## config.mk

```make
export PLATFORM = ihp-sg13g2
export DESIGN_NAME = fetch_stage
export DESIGN_NICKNAME = d
export VERILOG_FILES = /design/src/rtl/fetch_stage_pkg.sv /design/src/rtl/fetch_stage_if_id_buffer.sv /design/src/rtl/fetch_stage.sv
export SDC_FILE = /design/constraint.sdc
export NUM_CORES = 1
export LEC_CHECK = 0
export BUFFER_PORTS_ARGS = -buffer_cell sg13g2_buf_2
export CAP_MARGIN = 10
export CORE_UTILIZATION = 50
export DETAILED_ROUTE_END_ITERATION = 12
export GPL_TIMING_DRIVEN = 0
export PLACE_DENSITY = 0.77
export SLEW_MARGIN = 10
export SYNTH_ARGS = -nofsm -noshare
export SYNTH_HDL_FRONTEND = slang
export SYNTH_SLANG_ARGS = --single-unit
```

## constraint.sdc

```tcl
create_clock -name clk -period 2.03 [get_ports clk]
set_clock_uncertainty 0.1 [all_clocks]
set_input_delay 0.406 -clock clk [delete_from_list [all_inputs] [get_ports clk]]
set_output_delay 0.406 -clock clk [all_outputs]
set_load 0.1 [all_outputs]
```

## src/rtl/fetch_stage_pkg.sv

```systemverilog
// Shared LC-3b types for the fetch front end: machine word, opcode field
// and the fetch controller state encoding.
package fetch_stage_pkg;

  typedef logic [15:0] lc3b_word;

  typedef enum logic [3:0] {
    op_br   = 4'b0000,
    op_add  = 4'b0001,
    op_ldb  = 4'b0010,
    op_stb  = 4'b0011,
    op_jsr  = 4'b0100,
    op_and  = 4'b0101,
    op_ldr  = 4'b0110,
    op_str  = 4'b0111,
    op_rti  = 4'b1000,
    op_not  = 4'b1001,
    op_ldi  = 4'b1010,
    op_sti  = 4'b1011,
    op_jmp  = 4'b1100,
    op_shf  = 4'b1101,
    op_lea  = 4'b1110,
    op_trap = 4'b1111
  } lc3b_opcode;

  typedef enum logic [1:0] {
    fetch_idle,
    fetch_req,
    fetch_drop
  } lc3b_fetch_state;

  // BR with nzp=000 never branches, so an all-zero word is a NOP.
  localparam lc3b_word nop_instr = 16'h0000;

endpackage

```

## src/rtl/fetch_stage_if_id_buffer.sv

```systemverilog
// IF/ID pipeline register: one instruction with its pc and pc+2.
// Priority: clear (squash to NOP) over load over consume; otherwise hold.
module fetch_stage_if_id_buffer
  import fetch_stage_pkg::*;
(
  input  logic     clk,
  input  logic     rst,
  input  logic     load,
  input  logic     clear,
  input  logic     consume,
  input  lc3b_word load_instr,
  input  lc3b_word load_pc,
  output logic     valid,
  output lc3b_word instr,
  output lc3b_word pc,
  output lc3b_word npc
);

  always_ff @(posedge clk or posedge rst) begin
    if (rst) begin
      valid <= 1'b0;
      instr <= nop_instr;
      pc    <= 16'h0000;
      npc   <= 16'h0000;
    end else if (clear) begin
      valid <= 1'b0;
      instr <= nop_instr;
    end else if (load) begin
      valid <= 1'b1;
      instr <= load_instr;
      pc    <= load_pc;
      npc   <= load_pc + 16'd2;
    end else if (consume) begin
      valid <= 1'b0;
    end
  end

endmodule

```

## src/rtl/fetch_stage.sv

```systemverilog
// LC-3b instruction fetch: owns the PC, keeps at most one read outstanding,
// fills the IF/ID buffer and squashes wrong-path fetches on redirect.
module fetch_stage
  import fetch_stage_pkg::*;
#(
  parameter lc3b_word RESET_PC = 16'h0000
) (
  input  logic            clk,
  input  logic            reset,
  output lc3b_word        mem_address,
  output logic            mem_read,
  input  lc3b_word        mem_rdata,
  input  logic            mem_resp,
  input  logic            id_ready,
  output logic            id_valid,
  output lc3b_word        id_instr,
  output lc3b_word        id_pc,
  output lc3b_word        id_npc,
  output lc3b_opcode      id_opcode,
  output logic            id_imm_check,
  input  logic            redirect,
  input  lc3b_word        redirect_pc,
  output lc3b_fetch_state dbg_state
);

  // Handshake: decode consumes id_instr on a cycle where id_valid & id_ready;
  // the buffer may be refilled on any cycle where !id_valid | id_ready.
  // mem_read stays high from request until the mem_resp pulse.

  localparam lc3b_word reset_pc_even = RESET_PC & 16'hFFFE;

  lc3b_fetch_state state;
  lc3b_word        pc;
  lc3b_word        req_addr;
  lc3b_word        target;
  lc3b_word        req_next;
  logic            take;
  logic            buf_free;
  logic            buf_load;
  logic            buf_clear;

  assign target    = redirect_pc & 16'hFFFE;
  assign req_next  = req_addr + 16'd2;
  assign take      = id_valid & id_ready;
  assign buf_free  = ~id_valid | id_ready;

  assign mem_address  = req_addr;
  assign id_opcode    = lc3b_opcode'(id_instr[15:12]);
  assign id_imm_check = id_instr[5];
  assign dbg_state    = state;

  always_comb begin
    buf_clear = 1'b0;
    buf_load  = 1'b0;
    case (state)
      fetch_idle: buf_clear = redirect;
      fetch_req: begin
        buf_clear = redirect;
        buf_load  = ~redirect & mem_read & mem_resp & buf_free;
      end
      default: ;
    endcase
  end

  always_ff @(posedge clk or posedge reset) begin
    if (reset) begin
      state    <= fetch_req;
      pc       <= reset_pc_even;
      req_addr <= reset_pc_even;
      mem_read <= 1'b0;
    end else begin
      case (state)
        fetch_idle: begin
          if (redirect) begin
            pc       <= target;
            req_addr <= target;
            state    <= fetch_req;
            mem_read <= 1'b1;
          end else if (buf_free) begin
            req_addr <= pc;
            state    <= fetch_req;
            mem_read <= 1'b1;
          end
        end
        fetch_req: begin
          // First cycle out of reset: the request is not on the bus yet.
          if (!mem_read) begin
            mem_read <= 1'b1;
            if (redirect) begin
              pc       <= target;
              req_addr <= target;
            end
          end else if (mem_resp) begin
            if (redirect) begin
              pc       <= target;
              req_addr <= target;
            end else if (buf_free) begin
              pc       <= req_next;
              req_addr <= req_next;
            end else begin
              // Response landed on a stalled full buffer: drop it and refetch.
              pc       <= req_addr;
              state    <= fetch_idle;
              mem_read <= 1'b0;
            end
          end else if (redirect) begin
            pc    <= target;
            state <= fetch_drop;
          end
        end
        fetch_drop: begin
          if (redirect) pc <= target;
          if (mem_resp) begin
            req_addr <= redirect ? target : pc;
            state    <= fetch_req;
          end
        end
        default: begin
          state    <= fetch_idle;
          mem_read <= 1'b0;
        end
      endcase
    end
  end

  fetch_stage_if_id_buffer u_if_id (
    .clk        (clk),
    .rst        (reset),
    .load       (buf_load),
    .clear      (buf_clear),
    .consume    (take),
    .load_instr (mem_rdata),
    .load_pc    (req_addr),
    .valid      (id_valid),
    .instr      (id_instr),
    .pc         (id_pc),
    .npc        (id_npc)
  );

endmodule

```

==> results of run 1 <==
-- layer usage --
| layer | GRT usage | part of all wire | vias up |
|---|---|---|---|
| Metal5 | 0 | 0.0024 | - |
| Metal4 | 0.00164 | 0.061 | 5 |
| Metal3 | 0.158 | 0.43 | 212 |
| Metal2 | 0.273 | 0.51 | 2155 |
| Metal1 | - | - | 2206 |
-- through the flow --
| step | power, mW | std cells |
|---|---|---|
| after floorplan | 6.06 | 519 |
| after global placement | 6.75 | 626 |
| after detailed placement | 6.91 | 675 |
| after CTS | 7.99 | 705 |
| after global routing | 8.29 | 705 |
| final | 7.98 | 705 |
-- layout make-up --
| cell class | instances | area [um^2] |
|---|---|---|
| Sequential cell | 83 | 4070 |
| Clock inverter | 13 | 70.8 |
| Multi-Input combinational cell | 357 | 3650 |
| Inverter | 20 | 111 |
| Clock buffer | 17 | 392 |
| Buffer | 59 | 798 |
| Timing Repair Buffer | 156 | 1330 |
| Fill cell | 904 | 6420 |
-- cell families after synthesis --
logic type      after synthesis  share of synthesized area
compound gates              129                      0.151
xor+xnor                     21                     0.0353
buf+inv                      79                      0.105
flops                        83                      0.471
mux                          20                     0.0425
simple gates                187                      0.195
-- cell usage after synthesis (all sizes together) --
master / n
xnor2: 17
or3: 2
o21ai: 57
or4: 2
nor4: 9
or2: 6
nand2b: 11
nand3b: 2
nor2b: 12
a21oi: 39
a21o: 5
and3: 3
and2: 6
and4: 2
buf: 59
nor3: 10
nand4: 10
inv: 20
nor2: 31
nand2: 72
a221oi: 15
xor2: 4
dfrbpq: 83
a22oi: 13
mux2: 20
nand3: 9
-- cell usage in the layout, fill, tap and decap left out, drive strengths merged, types with 10 or more instances in the layout --
cell and instances:
mux2 20, a221oi 15, a22oi 13, nor2b 12, dfrbpq 83, inv 33
nand2 72, nor3 10, nand2b 11, nand4 10, buf 232, nor2 31
o21ai 57, a21oi 39, xnor2 17
-- what timing repair did --
item,in CTS,in global routing
setup endpoints to repair,1,10
pin swaps,0,0
gates resized for setup,1,3
-- worst min path at each step --
stage / endpoint / slack [ps] / cells after the start
3_5_place_dp: u_if_id.pc[14] / 180 / 2
2_1_floorplan: pc[1] / 170 / 2
3_3_place_gp: u_if_id.npc[13] / 170 / 2
5_1_grt: dbg_state[1] / 70 / 2
4_1_cts: dbg_state[1] / 80 / 2
6_report: dbg_state[1] / 100 / 2
-- worst reg2reg max path, stage by stage (launching register included) --
cell and delay (ps):
dfrbpq_1 210, buf_8 90, buf_1 150, nor2_1 90, buf_4 100, buf_1 150
nor2_1 220, buf_8 140, buf_1 200, a22oi_1 150, and3_1 100, o21ai_1 70
-- power groups by stage --
stage	logic, mW	registers, mW	clock network (mW)
global placement	3.56	3.19	0
finish	3.71	3.19	1.07
CTS	3.71	3.19	1.09
detailed placement	3.69	3.21	0
global route	3.90	3.24	1.15
floorplan	1.34	4.72	0
-- state kept, by name (all words and copies together), names as in the netlist --
| signal | count |
|---|---|
| u_if_id.npc | 16 |
| pc | 16 |
| u_if_id.instr | 16 |
| mem_address | 16 |
| u_if_id.pc | 15 |
| mem_read | 1 |
| dbg_state | 2 |
| u_if_id.valid | 1 |
==> metrics.txt, run 1 <==
status=finished, violations left; violated checks=fanout limit; Post-CTS Hold Fix Bufs=0; postcts setup bufs=0; unrepaired setup endpoints after global routing=false; chip width=~170 um; Gate power share=0.465; vias=approximately 4600; htree depth=4; Min-Delay Path Class=in -> reg; min-delay src=mem_resp; final RePlAce weighted congestion=0.481; Final Max Slew Viols=0; internal power=around 4.6 mW; # port buffers=107; Setup TNS=0 ps; Antenna Diode Count=0; Crit. End Element=register; worst hold slack=~100 ps; PnR worst setup slack=about 120 ps; routed wl Metal4=between 1 and 1.5 mm; Detailed Place HPWL=about 17 mm; Post-DP Area=9950 um^2; GR Util All Layers=0.105; TritonCTS clock tree=built; NumNets Final=731; CTS clk-pin slew, worst paths=40 ps; Area Growth Syn to Fin=20.8%; Reg2Reg Setup Slack=120 ps; relative slew slack=0.860; critical path depth=11; NetSw=3.36 mW; worst vdd ir=a little under 10 mV; Reg2Reg Launch Point=dbg_state[0]; leading area contributor after synthesis=dfrbpq_1; vias in the first global route=4551; Clock power frac=0.134; worst skew pair latency=roughly 330 ps; Max Cap Violations=0; crit path launch=dbg_state[0]; CP cell instances=buf_8 -> buf_1 -> nor2_1 -> buf_4 -> buf_1 -> nor2_1 -> buf_8 -> buf_1 -> a22oi_1 -> and3_1 -> o21ai_1; first-pass GRT wire length=between 30 and 40 mm; Netlist cell types=39; Setup crit start kind=register; fin util=0.619; Via density=~6.5; clock sink total=83; Warnings, synthesis=1; Syn Nets=approximately 560; CORE AREA=between 15000 and 20000 um^2; wl on Metal2=11.0 mm; Worst Max-Slew Pin Slew=~350 ps; pin count of the biggest net entering global routing=17; DRT Pass-1 Iters=4; share of cells above drive strength 1=0.265; reg-to-reg endpoint=mem_address[12]; total length of routed wires=between 20 and 25 mm; top cells by area, synth=dfrbpq_1, o21ai_1, nand2_1, a21oi_1, buf_8; DRT antenna net count=0; Top Ports=110; period utilization=0.940; Crit Path Class=reg -> reg; P_leak=around 470 nW; total grt overflow=0; Syn Inst Count=between 500 and 600; design area=approximately 10000 um^2; Critical Path End=mem_address[12]; worst slack, placed=-137 ps; die area=~28000 um^2; Flop pwr share=0.400; pwr dens=766 nW/um^2; Max Freq=524 MHz; Slowest cell on crit path=nor2_1; Initial Utilization=0.512; Max FO, Critical Path=8; drt wl/cell=30.6 um; CP dominant cell by count=buf_1; Critical Path Max Stage Delay=220 ps; Final Hold Viols=0; die height=166 um; switching part of the total power=0.421; Root Driver=buf_4; antenna violations before repair=0; Syn Area/Cell=16.6 um^2; max-fanout violation count=1; mapped cell area=approximately 8600 um^2; clock tree buffer depth=2; Num CTS Buffers=17; cell family with most CP delay=buffers and inverters; Metal3 WL=about 9 mm; R2R depth=11; register area share after synthesis=0.471; number of remaining DRC errors=0; Critical Path AT=~2000 ps; Final setup viols=0; row cnt=34; tap cell count=0; starting DRC count in detailed routing=314; Min Clock Period, post-route=between 1500 and 2000 ps; share of the synthesized area in the top cell type=0.471; Synth Register Bits=83; Buf+Inv Stages, Crit Path=6; WP data required=about 2100 ps
Note: power is estimated with default switching activity, not from simulation.
==> run 2, diff against run 1 <==
Settings changed: ABC_AREA set to 1, CORE_UTILIZATION 50 to 49.
==> run 2 against run 1 <==
The run still ends with fanout limit unresolved. Synthesized cell count up 0.39%. Setup slack worse by 8.8 ps. Final area down 6.2%. Clock-buffer cell count unchanged. Critical path type unchanged. Largest power group unchanged.
==> metrics.txt, run 2 <==
relative slew slack=0.892 (was 0.860); Via density=6.07 (was 6.49); predominant post-synthesis flop cell=dfrbpq_1 (unchanged); Area Growth Syn to Fin=24.6% (was 20.8%); worst hold slack=151 ps (was 97.9 ps); final RePlAce weighted congestion=0.484 (was 0.481); CTS clk-pin slew, worst paths=40 ps (about the same); die height=162 um (was 166 um); Finished Layout Cells=720 (was 705); NetSw=4.26 mW (was 3.36 mW); leading area contributor after synthesis=dfrbpq_1 (unchanged); Final Hold Viols=0 (unchanged); Warnings, synthesis=1 (unchanged); row cnt=33 (was 34); Post-DP Area=9150 um^2 (was 9950 um^2); Detailed Place HPWL=15.5 mm (was 17.2 mm); DRT Pass-1 Iters=5 (was 4); Worst Hold Path Cells=3 (was 2); vias in the first global route=4235 (was 4551); P_leak=438 nW (was 465 nW); Setup crit start kind=register (unchanged); Max FO, Critical Path=7 (was 8); worst vdd ir=25.3 mV (was 9.78 mV); mapped cell area=7850 um^2 (was 8630 um^2); die area=26100 um^2 (was 27700 um^2); violated checks=fanout limit (unchanged); tap cell count=0 (unchanged); share of cells above drive strength 1=0.240 (was 0.265); switching part of the total power=0.461 (was 0.421); DRT antenna net count=0 (unchanged); fin util=0.621 (was 0.619); Final setup viols=0 (unchanged); CP cell instances=buf_16 -> nand2_2 -> nor3_2 -> nand4_1 -> buf_2 -> nor3_2 -> nand3_1 -> buf_4 -> nor3_2 -> nor2_1 -> inv_1 -> o21ai_1 -> o21ai_1 -> o21ai_1 (was buf_8 -> buf_1 -> nor2_1 -> buf_4 -> buf_1 -> nor2_1 -> buf_8 -> buf_1 -> a22oi_1 -> and3_1 -> o21ai_1); area used by multi-input combinational logic=2930 um^2 (was 3650 um^2); share of the synthesized area in the top cell type=0.518 (was 0.471); drt wl/cell=26.7 um (was 30.6 um); commonest non-fill, non-tap cell in the layout=buf_2 (unchanged); worst skew pair latency=340 ps (was 330 ps); most frequent cells after synthesis=inv_1, dfrbpq_1, nand2_1 (was dfrbpq_1, nand2_1, o21ai_1); Antenna Diode Count=0 (unchanged); Initial Utilization=0.498 (was 0.512); period utilization=0.945 (was 0.940); register area=4070 um^2 (about the same); Flop pwr share=0.388 (was 0.400); Clock power frac=0.114 (was 0.134); Num CTS Buffers=17 (unchanged); Metal3 WL=8.16 mm (was 9.17 mm); htree depth=4 (unchanged); Worst Max-Slew Pin Slew=272 ps (was 351 ps); max-fanout violation count=1 (unchanged); chip width=162 um (was 166 um); Crit Path Class=reg -> reg (unchanged); clock tree buffer depth=2 (unchanged); status=finished, violations left (unchanged); Syn Inst Count=521 (was 519); Min-Delay Path Class=in -> reg (unchanged); Setup TNS=0 ps (unchanged); total length of routed wires=19.2 mm (was 21.6 mm); antenna violations before repair=0 (unchanged); PnR worst setup slack=112 ps (was 121 ps); total grt overflow=0 (unchanged); wl on Metal2=9.74 mm (was 11.0 mm); most common cell in the netlist=inv_1 (was dfrbpq_1); most frequent cells in the layout=buf_2, inv_1, dfrbpq_1 (was buf_2, dfrbpq_1, nand2_1); Netlist cell types=29 (was 39); Critical Path AT=2030 ps (was 2010 ps); Slowest cell on crit path=dfrbpq_2 (was nor2_1); Placed Cells incl. Taps=672 (was 675); pwr dens=945 nW/um^2 (was 766 nW/um^2); CORE AREA=15700 um^2 (was 16800 um^2); Syn Area/Cell=15.1 um^2 (was 16.6 um^2); routed wl Metal4=1.30 mm (was 1.31 mm); Final Max Slew Viols=0 (unchanged); clock sink total=83 (unchanged); first-pass GRT wire length=29.6 mm (was 32.6 mm); NumNets Final=746 (was 731); WP data required=2150 ps (was 2130 ps); R2R depth=14 (was 11); Syn Nets=558 (was 556); # port buffers=108 (was 107); Max Cap Violations=0 (unchanged); number of remaining DRC errors=0 (unchanged); Top Ports=110 (unchanged); worst slack, placed=-433 ps (was -137 ps); Max Freq=521 MHz (was 524 MHz); top cells by area, synth=dfrbpq_1, o21ai_1, a21oi_1, nand2_1, inv_1 (was dfrbpq_1, o21ai_1, nand2_1, a21oi_1, buf_8); Synth Register Bits=83 (unchanged); design area=9780 um^2 (was 10400 um^2); Critical Path Max Stage Delay=210 ps (was 220 ps); Fill cells=812 (was 904); TritonCTS clock tree=built (unchanged); GR Util All Layers=0.101 (was 0.105); vias=4370 (was 4578); Post-CTS Hold Fix Bufs=0 (unchanged); starting DRC count in detailed routing=404 (was 314); Crit. End Element=register (unchanged); Min Clock Period, post-route=1920 ps (was 1910 ps); register area share after synthesis=0.518 (was 0.471); Power Total=9.24 mW (was 7.98 mW); Root Driver=buf_4 (unchanged); pin count of the biggest net entering global routing=17 (unchanged); Gate power share=0.498 (was 0.465); internal power=4.98 mW (was 4.62 mW)
==> run 2: worst max-delay path, delay by kind of cell, from the launching register on <==
kind	cells	cell delay [ps]
and+or+nand+nor	7	820
buffers and inverters	4	370
AOI/OAI and AO/OA	3	290
DFF	1	210
==> run 2: path summary, 6_finish.rpt <==
check	start	end	slack [ps]
min	mem_rdata[10]	u_if_id.instr[10]	150
max	mem_address[1]	pc[13]	110
max reg2reg	mem_address[1]	pc[13]	110
max in group asynchronous	reset	mem_address[10]	890
min reg2reg	u_if_id.npc[10]	u_if_id.npc[10]	190
min in group asynchronous	reset	mem_address[15]	620
==> run 2: kinds of logic (layout without fill, tap and decap cells) <==
kind of cell,after synthesis,in the layout,synth area share
flip-flops,83,83,0.518
buffers and inverters,127,326,0.112
multiplexers,5,5,0.0120
AO/OA/AOI/OAI,165,165,0.207
XOR/XNOR,9,9,0.0166
AND/OR/NAND/NOR,132,132,0.134
==> run 2: per-layer routing <==
| layer | up-vias | GRT usage | part of all wire |
|---|---|---|---|
| Metal5 | - | 0 | 0.0022 |
| Metal3 | 207 | 0.149 | 0.42 |
| Metal4 | 2 | 0.00208 | 0.067 |
| Metal1 | 2169 | - | - |
| Metal2 | 1992 | 0.267 | 0.51 |
==> run 2: power groups by stage <==
stage | Clock (mW) | Combinational (mW) | Sequential [mW]
after floorplan | 0 | 1.61 | 5.39
after global placement | 0 | 4.36 | 3.57
after detailed placement | 0 | 4.53 | 3.60
after CTS | 1.07 | 4.56 | 3.58
after global routing | 1.14 | 4.90 | 3.63
final | 1.06 | 4.60 | 3.58
==> run 2: what timing repair did <==
| action | in CTS | in global routing |
|---|---|---|
| pin swaps | 3 | 10 |
| setup endpoints to repair | 53 | 50 |
| gates resized for setup | 4 | 6 |
| setup buffers | 4 | 14 |
==> run 2: cell type report <==
class                      instances  area share
sequential                        83       0.416
multi-input combinational        311       0.299
timing repair buffer             169       0.147
inverter                          95      0.0547
clock buffer                      17      0.0401
buffer                            32      0.0352
clock inverter                    13     0.00723
==> run 3, diff against run 2 <==
Settings changed: CAP_MARGIN 10 to 20, CORE_UTILIZATION 49 to 55, GPL_TIMING_DRIVEN 0 to unset, PLACE_DENSITY 0.77 to 0.81.
Clock period 2.03 ns to 2 ns, I/O delays scaled along.
==> run 3 against run 2 <==
Largest power group unchanged. The flow still finishes with violations (fanout limit). Sequential share of layout area up 1.6 points. Sequential cell count did not move. Register-to-register slack better by 40 ps. Die area decreased by 8.6%. Clock power hardly changed. Via count shrank 7.3%. Utilization grew 5.4 points. Power decreased by 1.5%. Sequential power rose by 2%.
==> metrics.txt, run 3 (same netlist as run 2, synthesis figures left out) <==
Initial Utilization=0.563 (was 0.498); chip width=154 um (was 162 um); Metal2 GRT Util=0.240 (was 0.267); Detailed Place HPWL=13.7 mm (was 15.5 mm); Max FO, Critical Path=8 (was 7); starting DRC count in detailed routing=326 (was 404); clock sink total=83 (unchanged); # port buffers=108 (unchanged); max-fanout violation count=1 (unchanged); drt wl/cell=24.4 um (was 26.7 um); clock tree buffer depth=2 (unchanged); Setup crit start kind=register (unchanged); pin count of the biggest net entering global routing=17 (unchanged); vias in the first global route=4022 (was 4235); die area=23900 um^2 (was 26100 um^2); Critical Path AT=1960 ps (was 2030 ps); relative slew slack=0.899 (was 0.892); DRT Pass-1 Iters=4 (was 5); commonest non-fill, non-tap cell in the layout=buf_2 (unchanged); NumNets Final=716 (was 746); final RePlAce weighted congestion=0.492 (was 0.484); DRT antenna net count=0 (unchanged); Final setup viols=0 (unchanged); GR Util All Layers=0.0963 (was 0.101); violated checks=fanout limit (unchanged); total length of routed wires=16.9 mm (was 19.2 mm); share of cells above drive strength 1=0.219 (was 0.240); P_leak=341 nW (was 438 nW); Num CTS Buffers=17 (unchanged); Max Cap Violations=0 (unchanged); GR peak layer=Metal2 (unchanged); Power Total=9.10 mW (was 9.24 mW); Worst Max-Slew Pin Slew=253 ps (was 272 ps); status=finished, violations left (unchanged); routing usage on Metal4=0 (was 0.00208); pwr dens=966 nW/um^2 (was 945 nW/um^2); worst vdd ir=14.4 mV (was 25.3 mV); Crit Path Class=reg -> reg (unchanged); vias=4049 (was 4370); WP data required=2110 ps (was 2150 ps); tap cell count=0 (unchanged); htree depth=4 (unchanged); total grt overflow=0 (unchanged); TritonCTS clock tree=built (unchanged); Max Freq=541 MHz (was 521 MHz); Post-DP Area=8930 um^2 (was 9150 um^2); period utilization=0.924 (was 0.945); Antenna Diode Count=0 (unchanged); design area=9420 um^2 (was 9780 um^2); CTS clk-pin slew, worst paths=40 ps (about the same); Root Driver=buf_4 (unchanged); row cnt=31 (was 33); Min-Delay Path Class=in -> reg (unchanged); number of remaining DRC errors=0 (unchanged); Via density=5.86 (was 6.07); Top Ports=110 (unchanged); Min Clock Period, post-route=1850 ps (was 1920 ps); Setup TNS=0 ps (unchanged); GRT Metal3 Usage=0.155 (was 0.149); most frequent cells in the layout=buf_2, inv_1, dfrbpq_1 (unchanged); Final Hold Viols=0 (unchanged); die height=154 um (was 162 um); worst skew pair latency=330 ps (was 340 ps); Final Max Slew Viols=0 (unchanged); unrepaired setup endpoints after global routing=false; first-pass GRT wire length=26.2 mm (was 29.6 mm); Area Growth Syn to Fin=20.0% (was 24.6%); CORE AREA=13900 um^2 (was 15700 um^2); antenna violations before repair=0 (unchanged); Crit. End Element=register (unchanged)
## run 3: cell count changes in the layout (fill, tap and decap cells not counted), sizes merged
cell / delta
buf: -29
## run 3: per-stage QoR
step | instances | utilization | hold slack [ps] | setup WS (ps)
finish | 691 | 0.675 | 139 | 152
global route | 691 | 0.675 | 103 | 17.2
detailed placement | 657 | 0.640 | 181 | 81.5
global placement | 657 | 0.640 | 179 | 137
CTS | 688 | 0.674 | 123 | 62.3
floorplan | 521 | - | 166 | 25.9
## run 3: path summary, 6_finish.rpt
path,from,to,slack [ps],cells past startpoint
worst max-delay path,mem_address[1],pc[13],150,12
worst min-delay path,mem_rdata[12],u_if_id.instr[12],140,3
worst max register to register,mem_address[1],pc[13],150,12
worst min register to register,u_if_id.instr[4],u_if_id.instr[4],190,2
max in group asynchronous,reset,u_if_id.npc[10],1040,4
min in group asynchronous,reset,pc[4],230,2
## run 3: critical path, stage by stage, from the launching register on
cell      delay [ps]
dfrbpq_2         240
nand2_2          110
nor3_2           110
nand4_1          120
buf_2            120
nor3_2           140
nand3_1          220
nor3_2           170
nor2_1            80
inv_1             60
o21ai_1          100
o21ai_1          110
o21ai_1           70
## run 3: power by group
group | switching, mW | internal [mW] | total, mW
sequential | 0.332 | 3.31 | 3.64
clock | 0.444 | 0.628 | 1.07
combinational | 3.42 | 0.968 | 4.39
## run 3: cell type report
type	count	area, um^2
repair buffers	171	1440
multi-input cells	311	2900
flip-flops and latches	83	4070
clock buffers	18	399
fillers	688	4530
inverters	95	535
clock inverters	13	70.8
## run 3: metal layers
layer   share of wire  wire length (um)  vias to the layer above
Metal2           0.49              8280                     1813
Metal5         0.0036                61                        -
Metal3           0.46              7790                      126
Metal4          0.044               734                        8
Metal1              -                 -                     2102
## run 3: timing repair
| item | CTS | global route |
|---|---|---|
| setup buffers | 0 | 3 |
| hold buffers | 0 | 0 |
| setup endpoints to repair | 0 | 6 |
| gates resized for setup | 0 | 0 |
| hold endpoints to repair | 0 | 0 |
